[config.mk]
export PLATFORM = asap7
export DESIGN_NAME = gate_bist
export DESIGN_NICKNAME = d
export VERILOG_FILES = /design/src/rtl/gate_bist.sv
export SDC_FILE = /design/constraint.sdc
export NUM_CORES = 1
export LEC_CHECK = 0
export BUFFER_PORTS_ARGS = -buffer_cell BUFx3_ASAP7_75t_R
export CAP_MARGIN = 0
export CORE_MARGIN = 1
export CORE_UTILIZATION = 35
export CORNER = WC
export CTS_BUF_LIST = BUFx4_ASAP7_75t_R
export CTS_CLUSTER_DIAMETER = 20
export CTS_CLUSTER_SIZE = 24
export DETAILED_ROUTE_END_ITERATION = 7
export GPL_ROUTABILITY_DRIVEN = 1
export GPL_TIMING_DRIVEN = 0
export PLACE_DENSITY = 0.58
export SETUP_SLACK_MARGIN = 5.0
export SYNTH_ARGS = -nofsm -noshare
export SYNTH_HDL_FRONTEND = slang
export SYNTH_SLANG_ARGS = --single-unit
[constraint.sdc]
# times in ps, capacitances in fF
create_clock -name i_clk -period 460 [get_ports i_clk]
set_clock_uncertainty 15 [all_clocks]
set_input_delay 23 -clock i_clk [delete_from_list [all_inputs] [get_ports i_clk]]
set_output_delay 23 -clock i_clk [all_outputs]
set_load 1 [all_outputs]
[src/rtl/gate_bist.sv]
// ---------------------------------------------------------------------------
// gate_bist
//   Self-test sequencer for an N_IN-input, single-output logic gate. Walks
//   every input vector 0..2^N_IN-1 onto the gate under test, waits SETTLE_CYC
//   cycles, then compares the gate output against a run-time selectable
//   golden function (AND / OR / XOR / NAND). Counts mismatches and keeps the
//   first failing vector.
//
// Parameters
//   N_IN        gate input count / vector width (1..8)
//   SETTLE_CYC  cycles between driving a vector and sampling i_fIn (0..15)
//
// Ports
//   i_clk      clock, rising edge
//   i_rst      synchronous reset, active-high
//   i_start    run request, honoured only when idle or done
//   i_op       golden op: 00 AND, 01 OR, 10 XOR, 11 NAND (latched on start)
//   o_aOut     vector driven to the gate under test (registered)
//   i_fIn      gate-under-test output
//   o_busy     high from the first DRIVE through the last CHECK
//   o_done     high while the sequencer sits in DONE
//   o_pass     valid with o_done: 1 when no mismatches were seen
//   o_errCnt   mismatch count, 0..2^N_IN
//   o_failVec  first mismatching vector, 0 if none
// ---------------------------------------------------------------------------
module gate_bist #(
  parameter int N_IN       = 2,
  parameter int SETTLE_CYC = 1
) (
  input  logic            i_clk,
  input  logic            i_rst,
  input  logic            i_start,
  input  logic [1:0]      i_op,
  output logic [N_IN-1:0] o_aOut,
  input  logic            i_fIn,
  output logic            o_busy,
  output logic            o_done,
  output logic            o_pass,
  output logic [N_IN:0]   o_errCnt,
  output logic [N_IN-1:0] o_failVec
);

  typedef enum logic [2:0] {
    ST_IDLE,
    ST_DRIVE,
    ST_SETTLE,
    ST_CHECK,
    ST_DONE
  } state_t;

  // The vector counter carries one spare bit so the terminal compare against
  // 2^N_IN-1 is made before any increment could wrap it.
  localparam logic [N_IN:0] LAST_VEC    = {1'b0, {N_IN{1'b1}}};
  localparam logic [3:0]    SETTLE_LAST = (SETTLE_CYC > 0) ? 4'(SETTLE_CYC - 1) : 4'd0;

  state_t          r_state;
  logic [1:0]      r_op;
  logic [N_IN:0]   r_vec;
  logic [3:0]      r_settle;
  logic            r_firstSeen;
  logic [N_IN-1:0] r_aOut;
  logic            r_busy;
  logic            r_done;
  logic            r_pass;
  logic [N_IN:0]   r_errCnt;
  logic [N_IN-1:0] r_failVec;

  logic            w_golden;
  logic            w_mismatch;
  logic [N_IN:0]   w_errNext;

  // Golden model evaluated on the vector currently presented to the gate,
  // so it always lines up with what i_fIn is reacting to in CHECK.
  always_comb begin
    w_golden = 1'b0;
    case (r_op)
      2'b00:   w_golden = &r_aOut;
      2'b01:   w_golden = |r_aOut;
      2'b10:   w_golden = ^r_aOut;
      default: w_golden = ~&r_aOut;
    endcase
  end

  assign w_mismatch = (i_fIn != w_golden);
  assign w_errNext  = r_errCnt + {{N_IN{1'b0}}, w_mismatch};

  // Main sequencer. PASS is taken from the post-CHECK count so a mismatch on
  // the final vector is reflected in the verdict registered on DONE entry.
  // A start request is only looked at in IDLE and DONE, which is what makes
  // START-while-busy harmless.
  always_ff @(posedge i_clk) begin
    if (i_rst) begin
      r_state     <= ST_IDLE;
      r_op        <= 2'b00;
      r_vec       <= '0;
      r_settle    <= 4'd0;
      r_firstSeen <= 1'b0;
      r_aOut      <= '0;
      r_busy      <= 1'b0;
      r_done      <= 1'b0;
      r_pass      <= 1'b0;
      r_errCnt    <= '0;
      r_failVec   <= '0;
    end else begin
      case (r_state)
        ST_IDLE, ST_DONE: begin
          if (i_start) begin
            r_op        <= i_op;
            r_errCnt    <= '0;
            r_failVec   <= '0;
            r_pass      <= 1'b0;
            r_firstSeen <= 1'b0;
            r_vec       <= '0;
            r_busy      <= 1'b1;
            r_done      <= 1'b0;
            r_state     <= ST_DRIVE;
          end
        end
        ST_DRIVE: begin
          r_aOut   <= r_vec[N_IN-1:0];
          r_settle <= 4'd0;
          r_state  <= (SETTLE_CYC > 0) ? ST_SETTLE : ST_CHECK;
        end
        ST_SETTLE: begin
          if (r_settle == SETTLE_LAST) begin
            r_state <= ST_CHECK;
          end else begin
            r_settle <= r_settle + 4'd1;
          end
        end
        ST_CHECK: begin
          if (w_mismatch) begin
            r_errCnt <= w_errNext;
            if (!r_firstSeen) begin
              r_failVec   <= r_aOut;
              r_firstSeen <= 1'b1;
            end
          end
          if (r_vec == LAST_VEC) begin
            r_busy  <= 1'b0;
            r_done  <= 1'b1;
            r_pass  <= (w_errNext == '0);
            r_state <= ST_DONE;
          end else begin
            r_vec   <= r_vec + 1'b1;
            r_state <= ST_DRIVE;
          end
        end
        default: r_state <= ST_IDLE;
      endcase
    end
  end

  assign o_aOut    = r_aOut;
  assign o_busy    = r_busy;
  assign o_done    = r_done;
  assign o_pass    = r_pass;
  assign o_errCnt  = r_errCnt;
  assign o_failVec = r_failVec;

endmodule

Yosys cells after proc, flatten, opt, wreduce, memory -nomap -nowiden
Cells that the tools add are included.
- bits of input ports: 6
- register bits: 23
- eq/ne operators: 15
- reduce and logical (&&, ||, !) cells: 18
- add/subtract/negate cells: 3
- mux-type cells: 26
- operators with widths (operator ; count):
    3-bit two-way mux ; 6
    2-bit inequality test, second input constant ; 7
    3-bit case mux with 2 select lines ; 2
    3-bit case mux with 4 select lines ; 1
    3-bit by 2-bit == test with 1-bit output, second input constant ; 3
    3-bit AND reduction ; 3
    1-bit case mux with 2 select lines ; 4
    4-bit case mux with 2 select lines ; 1
    2-bit AND reduction ; 4
    3-bit zero test ; 2
    1-bit two-way mux ; 6
    2-bit two-way mux ; 3
    4-bit by 1-bit adder with 4-bit output, second input constant ; 1
    4-bit zero test ; 1
    4-bit two-way mux ; 1
    2-bit case mux with 2 select lines ; 1
    4-bit AND reduction ; 1
    2-bit nonzero test ; 2
    2-bit OR reduction ; 2
    3-bit by 1-bit adder with 3-bit output ; 1
    3-bit by 1-bit adder with 3-bit output, second input constant ; 1
    3-bit by 1-bit == test with 1-bit output, second input constant ; 1
    3-bit == test, second input constant ; 1
    1-bit case mux with 3 select lines ; 1
    other kinds (6) ; 6

Logic depth before layout (Yosys ltp)
Gate-level depths: netlist of the first run.
- word-level depth: 8
- mapped depth: 7

Worst setup path before layout of the first run
OpenSTA, ideal clock, no wires.
- path type: reg-to-reg
- start point: reg r_op[1]
- end point: reg r_errCnt[1], in the netlist o_errCnt[1]
- library setup time: 8.2 ps
- buffers on the path: 1
- data arrival time: 398.2 ps
- stages on the path, launching flop included: 7
- path slack: 38.6 ps
- required time: 436.8 ps
- path through: DFFHQNx1 OA211x2 AOI211x1 XNOR2x2 OA21x2 AO32x1 BUFx3
- longest elaborated chain between the ends: 6
- elaborated cells on any way between the ends: 10
- those cells by class: add/sub: 1; eq/ne: 4; mux: 3; reduce/logical: 2
- ends and longest elaborated chain (item ; RTL line ; RTL):
    start: declaration ; 57 ; logic [1:0] r_op;
    start signal: assignment ; 108 ; r_op <= i_op;
    2-bit == test (tied with other cells) ; 76 ; case (r_op)
    1-bit case mux with 3 select lines * ; 76 ;
    1-bit inequality test * ; 84 ; assign w_mismatch = (i_fIn != w_golden);
    3-bit by 1-bit adder with 3-bit output ; 85 ; assign w_errNext = r_errCnt + {{N_IN{1'b0}}, w_mismatch};
    3-bit two-way mux ; 132 ; if (w_mismatch) begin
    3-bit case mux with 2 select lines ; 105 ; case (r_state)
    end signal: assignment ; 133 ; r_errCnt <= w_errNext;
    end: declaration ; 65 ; logic [N_IN:0] r_errCnt;
Every way passes the cells marked *; elsewhere a longest branch is shown, timed or not. The select of a mux whose other input is x is not followed.
A chain may end at the register's enable or synchronous reset.

Worst setup path after layout of the first run
Ends and elaborated chain as after synthesis.

==> results of run 1 <==
-- flip-flops by register name (all words and copies together) (netlist names), 2 cells and up --
name       count
o_aOut         2
o_errCnt       3
o_failVec      2
r_op           2
r_settle       4
r_state        3
r_vec          3
-- logic make-up after synthesis --
| logic type | count (synthesis) | share of synthesized area [%] |
|---|---|---|
| DFF | 23 | 35.7 |
| AOI/OAI and AO/OA | 34 | 21.8 |
| xor gates and xnor gates | 5 | 4.35 |
| buffers and inverters | 40 | 13.2 |
| and+or+nand+nor | 51 | 24.9 |
-- synth_stat cells, drive strengths merged, types with 3 or more instances --
cell type  number
AO21            3
OR2             3
OA211          13
OA21            8
OR3             7
BUF            19
OR4             4
AND3            5
AND2            3
AND4            7
NOR2           11
INV            21
DFFHQN         23
NAND2           9
XOR2            3
-- worst paths after layout --
kind	start	end	depth (start not counted)
setup reg to reg	r_op[1]	o_errCnt[1]	6
setup / recovery	r_op[1]	o_errCnt[1]	6
hold / removal	i_op[1]	r_op[1]	3
hold reg to reg	o_pass	o_pass	2
-- critical path, cell delays in order, from the launching register on --
cell      delay (ps)
DFFHQNx1         102
OA211x2           72
AOI211x1          49
XNOR2x2           81
OA21x2            46
AO32x1            49
BUFx3             28
-- where the power goes --
group	leakage, nW	switching (mW)	internal (mW)
clock	6.60	0.0138	0.0123
sequential	59.7	0.00166	0.0505
combinational	228	0.0152	0.0156
-- area by class of cell --
cell class / count / area (sq um)
fillers: 272 / 29.0
multi-input cells: 90 / 9.58
flip-flops and latches: 23 / 6.71
repair buffers: 18 / 1.52
plain buffers: 19 / 1.52
well taps: 52 / 1.52
inverters: 21 / 0.962
clock buffers: 4 / 0.408
-- per-stage QoR --
step / setup slack [ps] / area (sq um) / std cells
global placement: 24.2 / 21.5 / 219
finish: 21.1 / 22.2 / 227
detailed placement: 23.4 / 21.5 / 219
global route: 8.98 / 22.2 / 227
floorplan: 38.6 / 18.8 / 153
CTS: 21.6 / 22.2 / 227
-- layer usage --
layer	GRT usage, %	vias to the layer above	wire length (um)	part of all wire (%)
M3	9.66	54	159	48
M2	11.6	721	144	43
M6	0	0	0	0
M1	-	555	-	-
M7	0	-	0	0
M5	1.62	0	9	2.7
M4	1.36	13	18	5.4
==> out/results.ini, run 1 <==
[outcome]
outcome=completed

[sta]
tns_ps=0
hold_viol=0
relSlewSlack_pct=71.2
worst_slew_pin_slew_ps=92.2
rsz0062_at_grt=false
setup_viol=0
holdWs_ps=2.88
finalCritPeriodShare_pct=95.4
timing.fmax_mhz=2280
finalMaxSlewViolations=0
period_needed_ps=439

[routing]
drtIter0Drc=29
antenna_left=0
wire_per_inst_um=1.46
drt_first_pass_iters=2
num_vias=1343
drc=0
via_per_inst=5.92
wl_um=332

[die]
initial_utilization_pct=36.7
die_area_sq_um=86.9
io_pins=16
fp.dieH_um=9.32
coreArea_sq_um=51.2
die_x_um=9.32
rows=26

[yosys]
ys_seq_area_share_pct=35.7
yosys_warnings=1
synth_top_cell_by_area=DFFHQNx1
synthesis.area_sq_um=18.8
async_flop_share_pct=0
synthCells=153
syn_nets=159
synth-seq-cells=23
synth.distinct_cells=28
syn_area_per_cell_sq_um=0.123
ys.flop_type=DFFHQNx1
ys_top_cells_by_area=DFFHQNx1 (36%), OA211x2 (8.1%), BUFx2 (5.4%)
synth_top_cell_area_share_pct=35.7

[placed_design]
portBuffers=14
dpl.hpwl_um=247
gp_congestion=0.543

[clock_tree]
clkTransAtPathRegs_ps=37
cts_setup_buffers=0
cts_resized=0
clock-sinks=23
htreeDepth=1
cts-root-buf=BUFx4
cts_made_buffers=3
cts_max_path_buffers=2
holdBufCountCts=4
clock_latency_ps=75
cts_tree=done

[global_routing]
grt_pass1_vias=1278
grt_max_degree=13
grt_pass1_wl_um=565
overflow=0
grtUsageTotal_pct=4.98

[power]
leakagePower_nw=294
power_density_mw_per_mm2=4930
ir_drop_mv=1.12
p_total_uw=109

[setup_path]
r2r_setup_slack_ps=21
cp_data_arrival_time_ps=503
worstSetupPathType=reg -> reg
critPathCaptureType=flip-flop
cp_max_fo=5
required_ps=524
start_kind=flip-flop

[layout]
fin_util_pct=43.4
final_common_cell=DFFHQNx1
final_cell_mix=DFFHQNx1 (23), INVx1 (19), BUFx2 (18), BUFx3 (18), OA211x2 (13)
nets=182
drive_gt1_share_pct=43.4
diodes=0
area_growth_syn_to_layout_pct=18.3

[hold_path]
hp-class=in -> reg

[flow_run]
max-cap-violations=0

No activity file was read; power rests on OpenSTA's default activity.
==> inputs of run 2 (changes only) <==
Settings changed: CORE_UTILIZATION 35 to 45, PLACE_DENSITY 0.58 to 0.7.
==> out/results.ini, run 2 (synthesis gave the netlist of run 1 again) <==
[sta]
period_needed_ps=439
holdWs_ps=1.41
setup_viol=0
relSlewSlack_pct=71.1
worst_slew_pin_slew_ps=92.6
finalCritPeriodShare_pct=95.5
hold_viol=0
timing.fmax_mhz=2280
tns_ps=0
finalMaxSlewViolations=0
rsz0062_at_grt=false

[layout]
drive_gt1_share_pct=43.8
final_cell_mix=DFFHQNx1 (23), INVx1 (19), BUFx2 (19)
largest_reg_flops=4
final_common_cell=DFFHQNx1
regArea_sq_um=6.71
multi_input_area_sq_um=9.58
finalInstanceArea_sq_um=22.1
diodes=0
area_growth_syn_to_layout_pct=17.8
nets=183
nFillCells=201
largest_register=r_settle
final_cell_count_no_fill=222

[placed_design]
dpl.hpwl_um=238
gp_congestion=0.483
portBuffers=14
dp_cells=213
dpl-instance-area_sq_um=21.3

[global_routing]
grt_pass1_vias=1280
grt_pass1_wl_um=540
grt_max_degree=13
grtUsageTotal_pct=6.00
overflow=0

[die]
fp.dieH_um=8.46
coreArea_sq_um=39.9
rows=23
initial_utilization_pct=47.0
die_x_um=8.46
die_area_sq_um=71.5
io_pins=16

[clock_tree]
cts_tree=done
cts-root-buf=BUFx4
cts_made_buffers=3
clkTransAtPathRegs_ps=38
htreeDepth=1
cts_max_path_buffers=2
clock-sinks=23
clock_latency_ps=76
cts_resized=0

[routing]
drt_first_pass_iters=2
wire_per_inst_um=1.42
num_vias=1327
drtIter0Drc=30
wl_um=315
antenna_left=0
via_per_inst=5.98
drc=0

[hold_path]
hp-class=in -> reg
hold-path-cell-count=4

[power]
power_density_mw_per_mm2=4990
p_total_uw=110
ir_drop_mv=1.72
leakagePower_nw=295

[flow_run]
max-cap-violations=0

[setup_path]
cp_max_fo=5
cpMaxStageDelayCell=DFFHQNx1
cp.depth=6
worstSetupPathType=reg -> reg
required_ps=525
start_kind=flip-flop
cpPeakStageDelay_ps=101
crit_family=compound AO/OA/AOI/OAI gates
cp_data_arrival_time_ps=504
r2r_cells=6
critPathCaptureType=flip-flop
critPathBufInv=1
worstPathCellList=OA211x2 > AOI211x1 > XNOR2x2 > OA21x2 > AO32x1 > BUFx3

[outcome]
outcome=completed

[run 2: cell count changes in the layout (fill, tap and decap cells not counted), sizes merged]
cell / delta
BUF: +1
[run 2: routing by layer]
metal,vias to the layer above,wire [um],track usage [%]
M1,557,-,-
M2,707,128,13.5
M3,49,155,11.8
M4,14,19,1.74
M5,0,12,2.21
M6,0,0,0
M7,-,0,0
[run 2: cell type report]
| type | count | area share, % |
|---|---|---|
| clock buffer | 4 | 1.85 |
| multi-input combinational | 90 | 43.3 |
| timing repair buffer | 19 | 7.19 |
| tap | 46 | 6.07 |
| sequential | 23 | 30.3 |
| buffer | 19 | 6.86 |
| inverter | 21 | 4.35 |
[run 2: final timing paths]
kind / start / to / slack [ps]
hold / removal: i_rst / o_pass / 1
setup / recovery: o_aOut[0] / o_errCnt[1] / 21
hold reg to reg: o_pass / o_pass / 78
setup reg to reg: o_aOut[0] / o_errCnt[1] / 21
[run 2: what timing repair did]
item                                    4_1_cts  5_1_grt
endpoints found under the setup margin        0        2
hold buffers                                  4        0
setup buffers                                 0        1
endpoints found under the hold margin         3        0
[run 2: tightest hold or removal path, stage by stage]
cell and delay (ps):
BUFx2 19, BUFx2 35, OR4x1 30, OAI21x1 11
[run 2: stage by stage]
stage	worst slack, ps	utilization, %
finish	20.8	55.4
global route	10.5	55.4
CTS	12.6	55.2
detailed placement	15.8	53.5
global placement	25.3	53.5
floorplan	38.6	-
[run 2: where the power goes]
group / switching [mW] / internal (mW)
Combinational: 0.0156 / 0.0159
Clock: 0.0143 / 0.0123
Sequential: 0.00151 / 0.0504
==> inputs of run 3 (changes only) <==
Settings changed: PLACE_DENSITY 0.7 to 0.72, TNS_END_PERCENT set to 30.
Clock period 460 ps to 380 ps, I/O delays scaled along.
==> out/results.ini, run 3 (synthesis gave the netlist of run 1 again) <==
[layout]
multi_input_area_sq_um=9.58
final_cell_mix=BUFx2 (26), DFFHQNx1 (23), INVx1 (18)
nets=191
regArea_sq_um=6.71
final_common_cell=BUFx2
drive_gt1_share_pct=46.7
area_growth_syn_to_layout_pct=21.7
largest_register=r_settle
final_cell_count_no_fill=230
diodes=0
nFillCells=213
fin_util_pct=57.2
largest_reg_flops=4

[clock_tree]
cts_max_path_buffers=2
clock-sinks=23
htreeDepth=1
clkTransAtPathRegs_ps=37
cts_tree=done
cts_made_buffers=3
cts-root-buf=BUFx4
clock_latency_ps=76

[routing]
drtIter0Drc=62
num_vias=1385
antenna_left=0
drt_first_pass_iters=3
wl_um=343
wire_per_inst_um=1.49
drc=0
via_per_inst=6.02

[die]
io_pins=16
rows=23
die_area_sq_um=71.5
initial_utilization_pct=47.0
fp.dieH_um=8.46
die_x_um=8.46
coreArea_sq_um=39.9

[sta]
setup_viol=8
period_needed_ps=405
finalCritPeriodShare_pct=107
tns_ps=-133
finalMaxSlewViolations=0
worst_slew_pin_slew_ps=93.0
relSlewSlack_pct=70.9
fin_ws_ps=-25.1
hold_viol=0
timing.fmax_mhz=2470
rsz0062_at_grt=true

[placed_design]
portBuffers=14
dp_cells=213
gp_congestion=0.509
dpl.hpwl_um=247

[setup_path]
r2r_cells=6
cp_data_arrival_time_ps=468
start_kind=flip-flop
cp_max_fo=4
required_ps=443
worstSetupPathType=reg -> reg
r2r_setup_slack_ps=-25
r2r_end=o_errCnt[2]
worstReg2RegStart=o_aOut[1]
critPathCaptureType=flip-flop

[global_routing]
grt_pass1_wl_um=578
overflow=0
grt_pass1_vias=1340
grtUsageTotal_pct=6.54
grt_max_degree=13

[outcome]
outcome=finished, violations left
violations=setup timing

[hold_path]
hold-path-endpoint=o_pass
hp-class=in -> reg
hold-path-cell-count=4
min_from=i_rst

[power]
leakagePower_nw=305
power_density_mw_per_mm2=6050
ir_drop_mv=2.27

[flow_run]
max-cap-violations=0

## run 3: worst max-delay path by stage
stage,start,to,slack (ps),cells after the start
after floorplan,r_op[1],o_errCnt[0],-37,6
after global placement,r_op[1],o_errCnt[0],-50,6
after detailed placement,r_op[1],o_errCnt[0],-59,6
after CTS,o_aOut[1],o_pass,-20,6
after global routing,o_aOut[1],o_pass,-32,6
final,o_aOut[1],o_errCnt[2],-25,6
## run 3: layout make-up
| type | instances | share of cell area (%) |
|---|---|---|
| plain buffers | 17 | 6.19 |
| clock buffers | 4 | 1.79 |
| inverters | 21 | 4.28 |
| multi-input cells | 90 | 42.0 |
| flip-flops and latches | 23 | 29.4 |
| well taps | 46 | 5.87 |
| repair buffers | 29 | 10.5 |
## run 3: stage by stage
stage	total power, mW	hold WS (ps)	setup slack, ps	cell area (sq um)
2_1_floorplan	0.0966	21.4	-37.1	18.8
3_3_place_gp	0.102	39.9	-49.9	21.3
3_5_place_dp	0.103	40.5	-58.7	21.3
4_1_cts	0.138	0.841	-19.9	22.7
5_1_grt	0.142	4.51	-31.6	22.8
6_report	0.138	2.59	-25.1	22.8
## run 3: timing repair
| action | CTS | global route |
|---|---|---|
| pin swaps | 9 | 5 |
| hold buffers | 6 | 0 |
| resized for setup | 6 | 0 |
| setup endpoints to repair | 11 | 11 |
| hold endpoints to repair | 6 | 0 |
| setup buffers | 7 | 2 |
## run 3: worst max-delay path, stage by stage, from the launching register on
cell      delay (ps)
DFFHQNx1          97
OA211x2           67
AOI211x1          47
XNOR2x2           76
OA21x2            45
BUFx3             29
AO21x1            30
## run 3: per-layer routing
metal | routed length (um) | part of all wire [%] | vias to the layer above | track usage (%)
M1 | - | - | 573 | -
M2 | 133 | 39 | 730 | 14.0
M3 | 172 | 50 | 66 | 13.8
M4 | 26 | 7.6 | 16 | 1.62
M5 | 11 | 3.2 | 0 | 2.27
M6 | 0 | 0 | 0 | 0
M7 | 0 | 0 | - | 0
## run 3: where the power goes
part           internal (mW)  leakage, nW  total [mW]  switching [mW]
clock                 0.0148         6.60      0.0311          0.0163
combinational         0.0232          239      0.0441          0.0207
sequential            0.0611         59.7      0.0628         0.00162
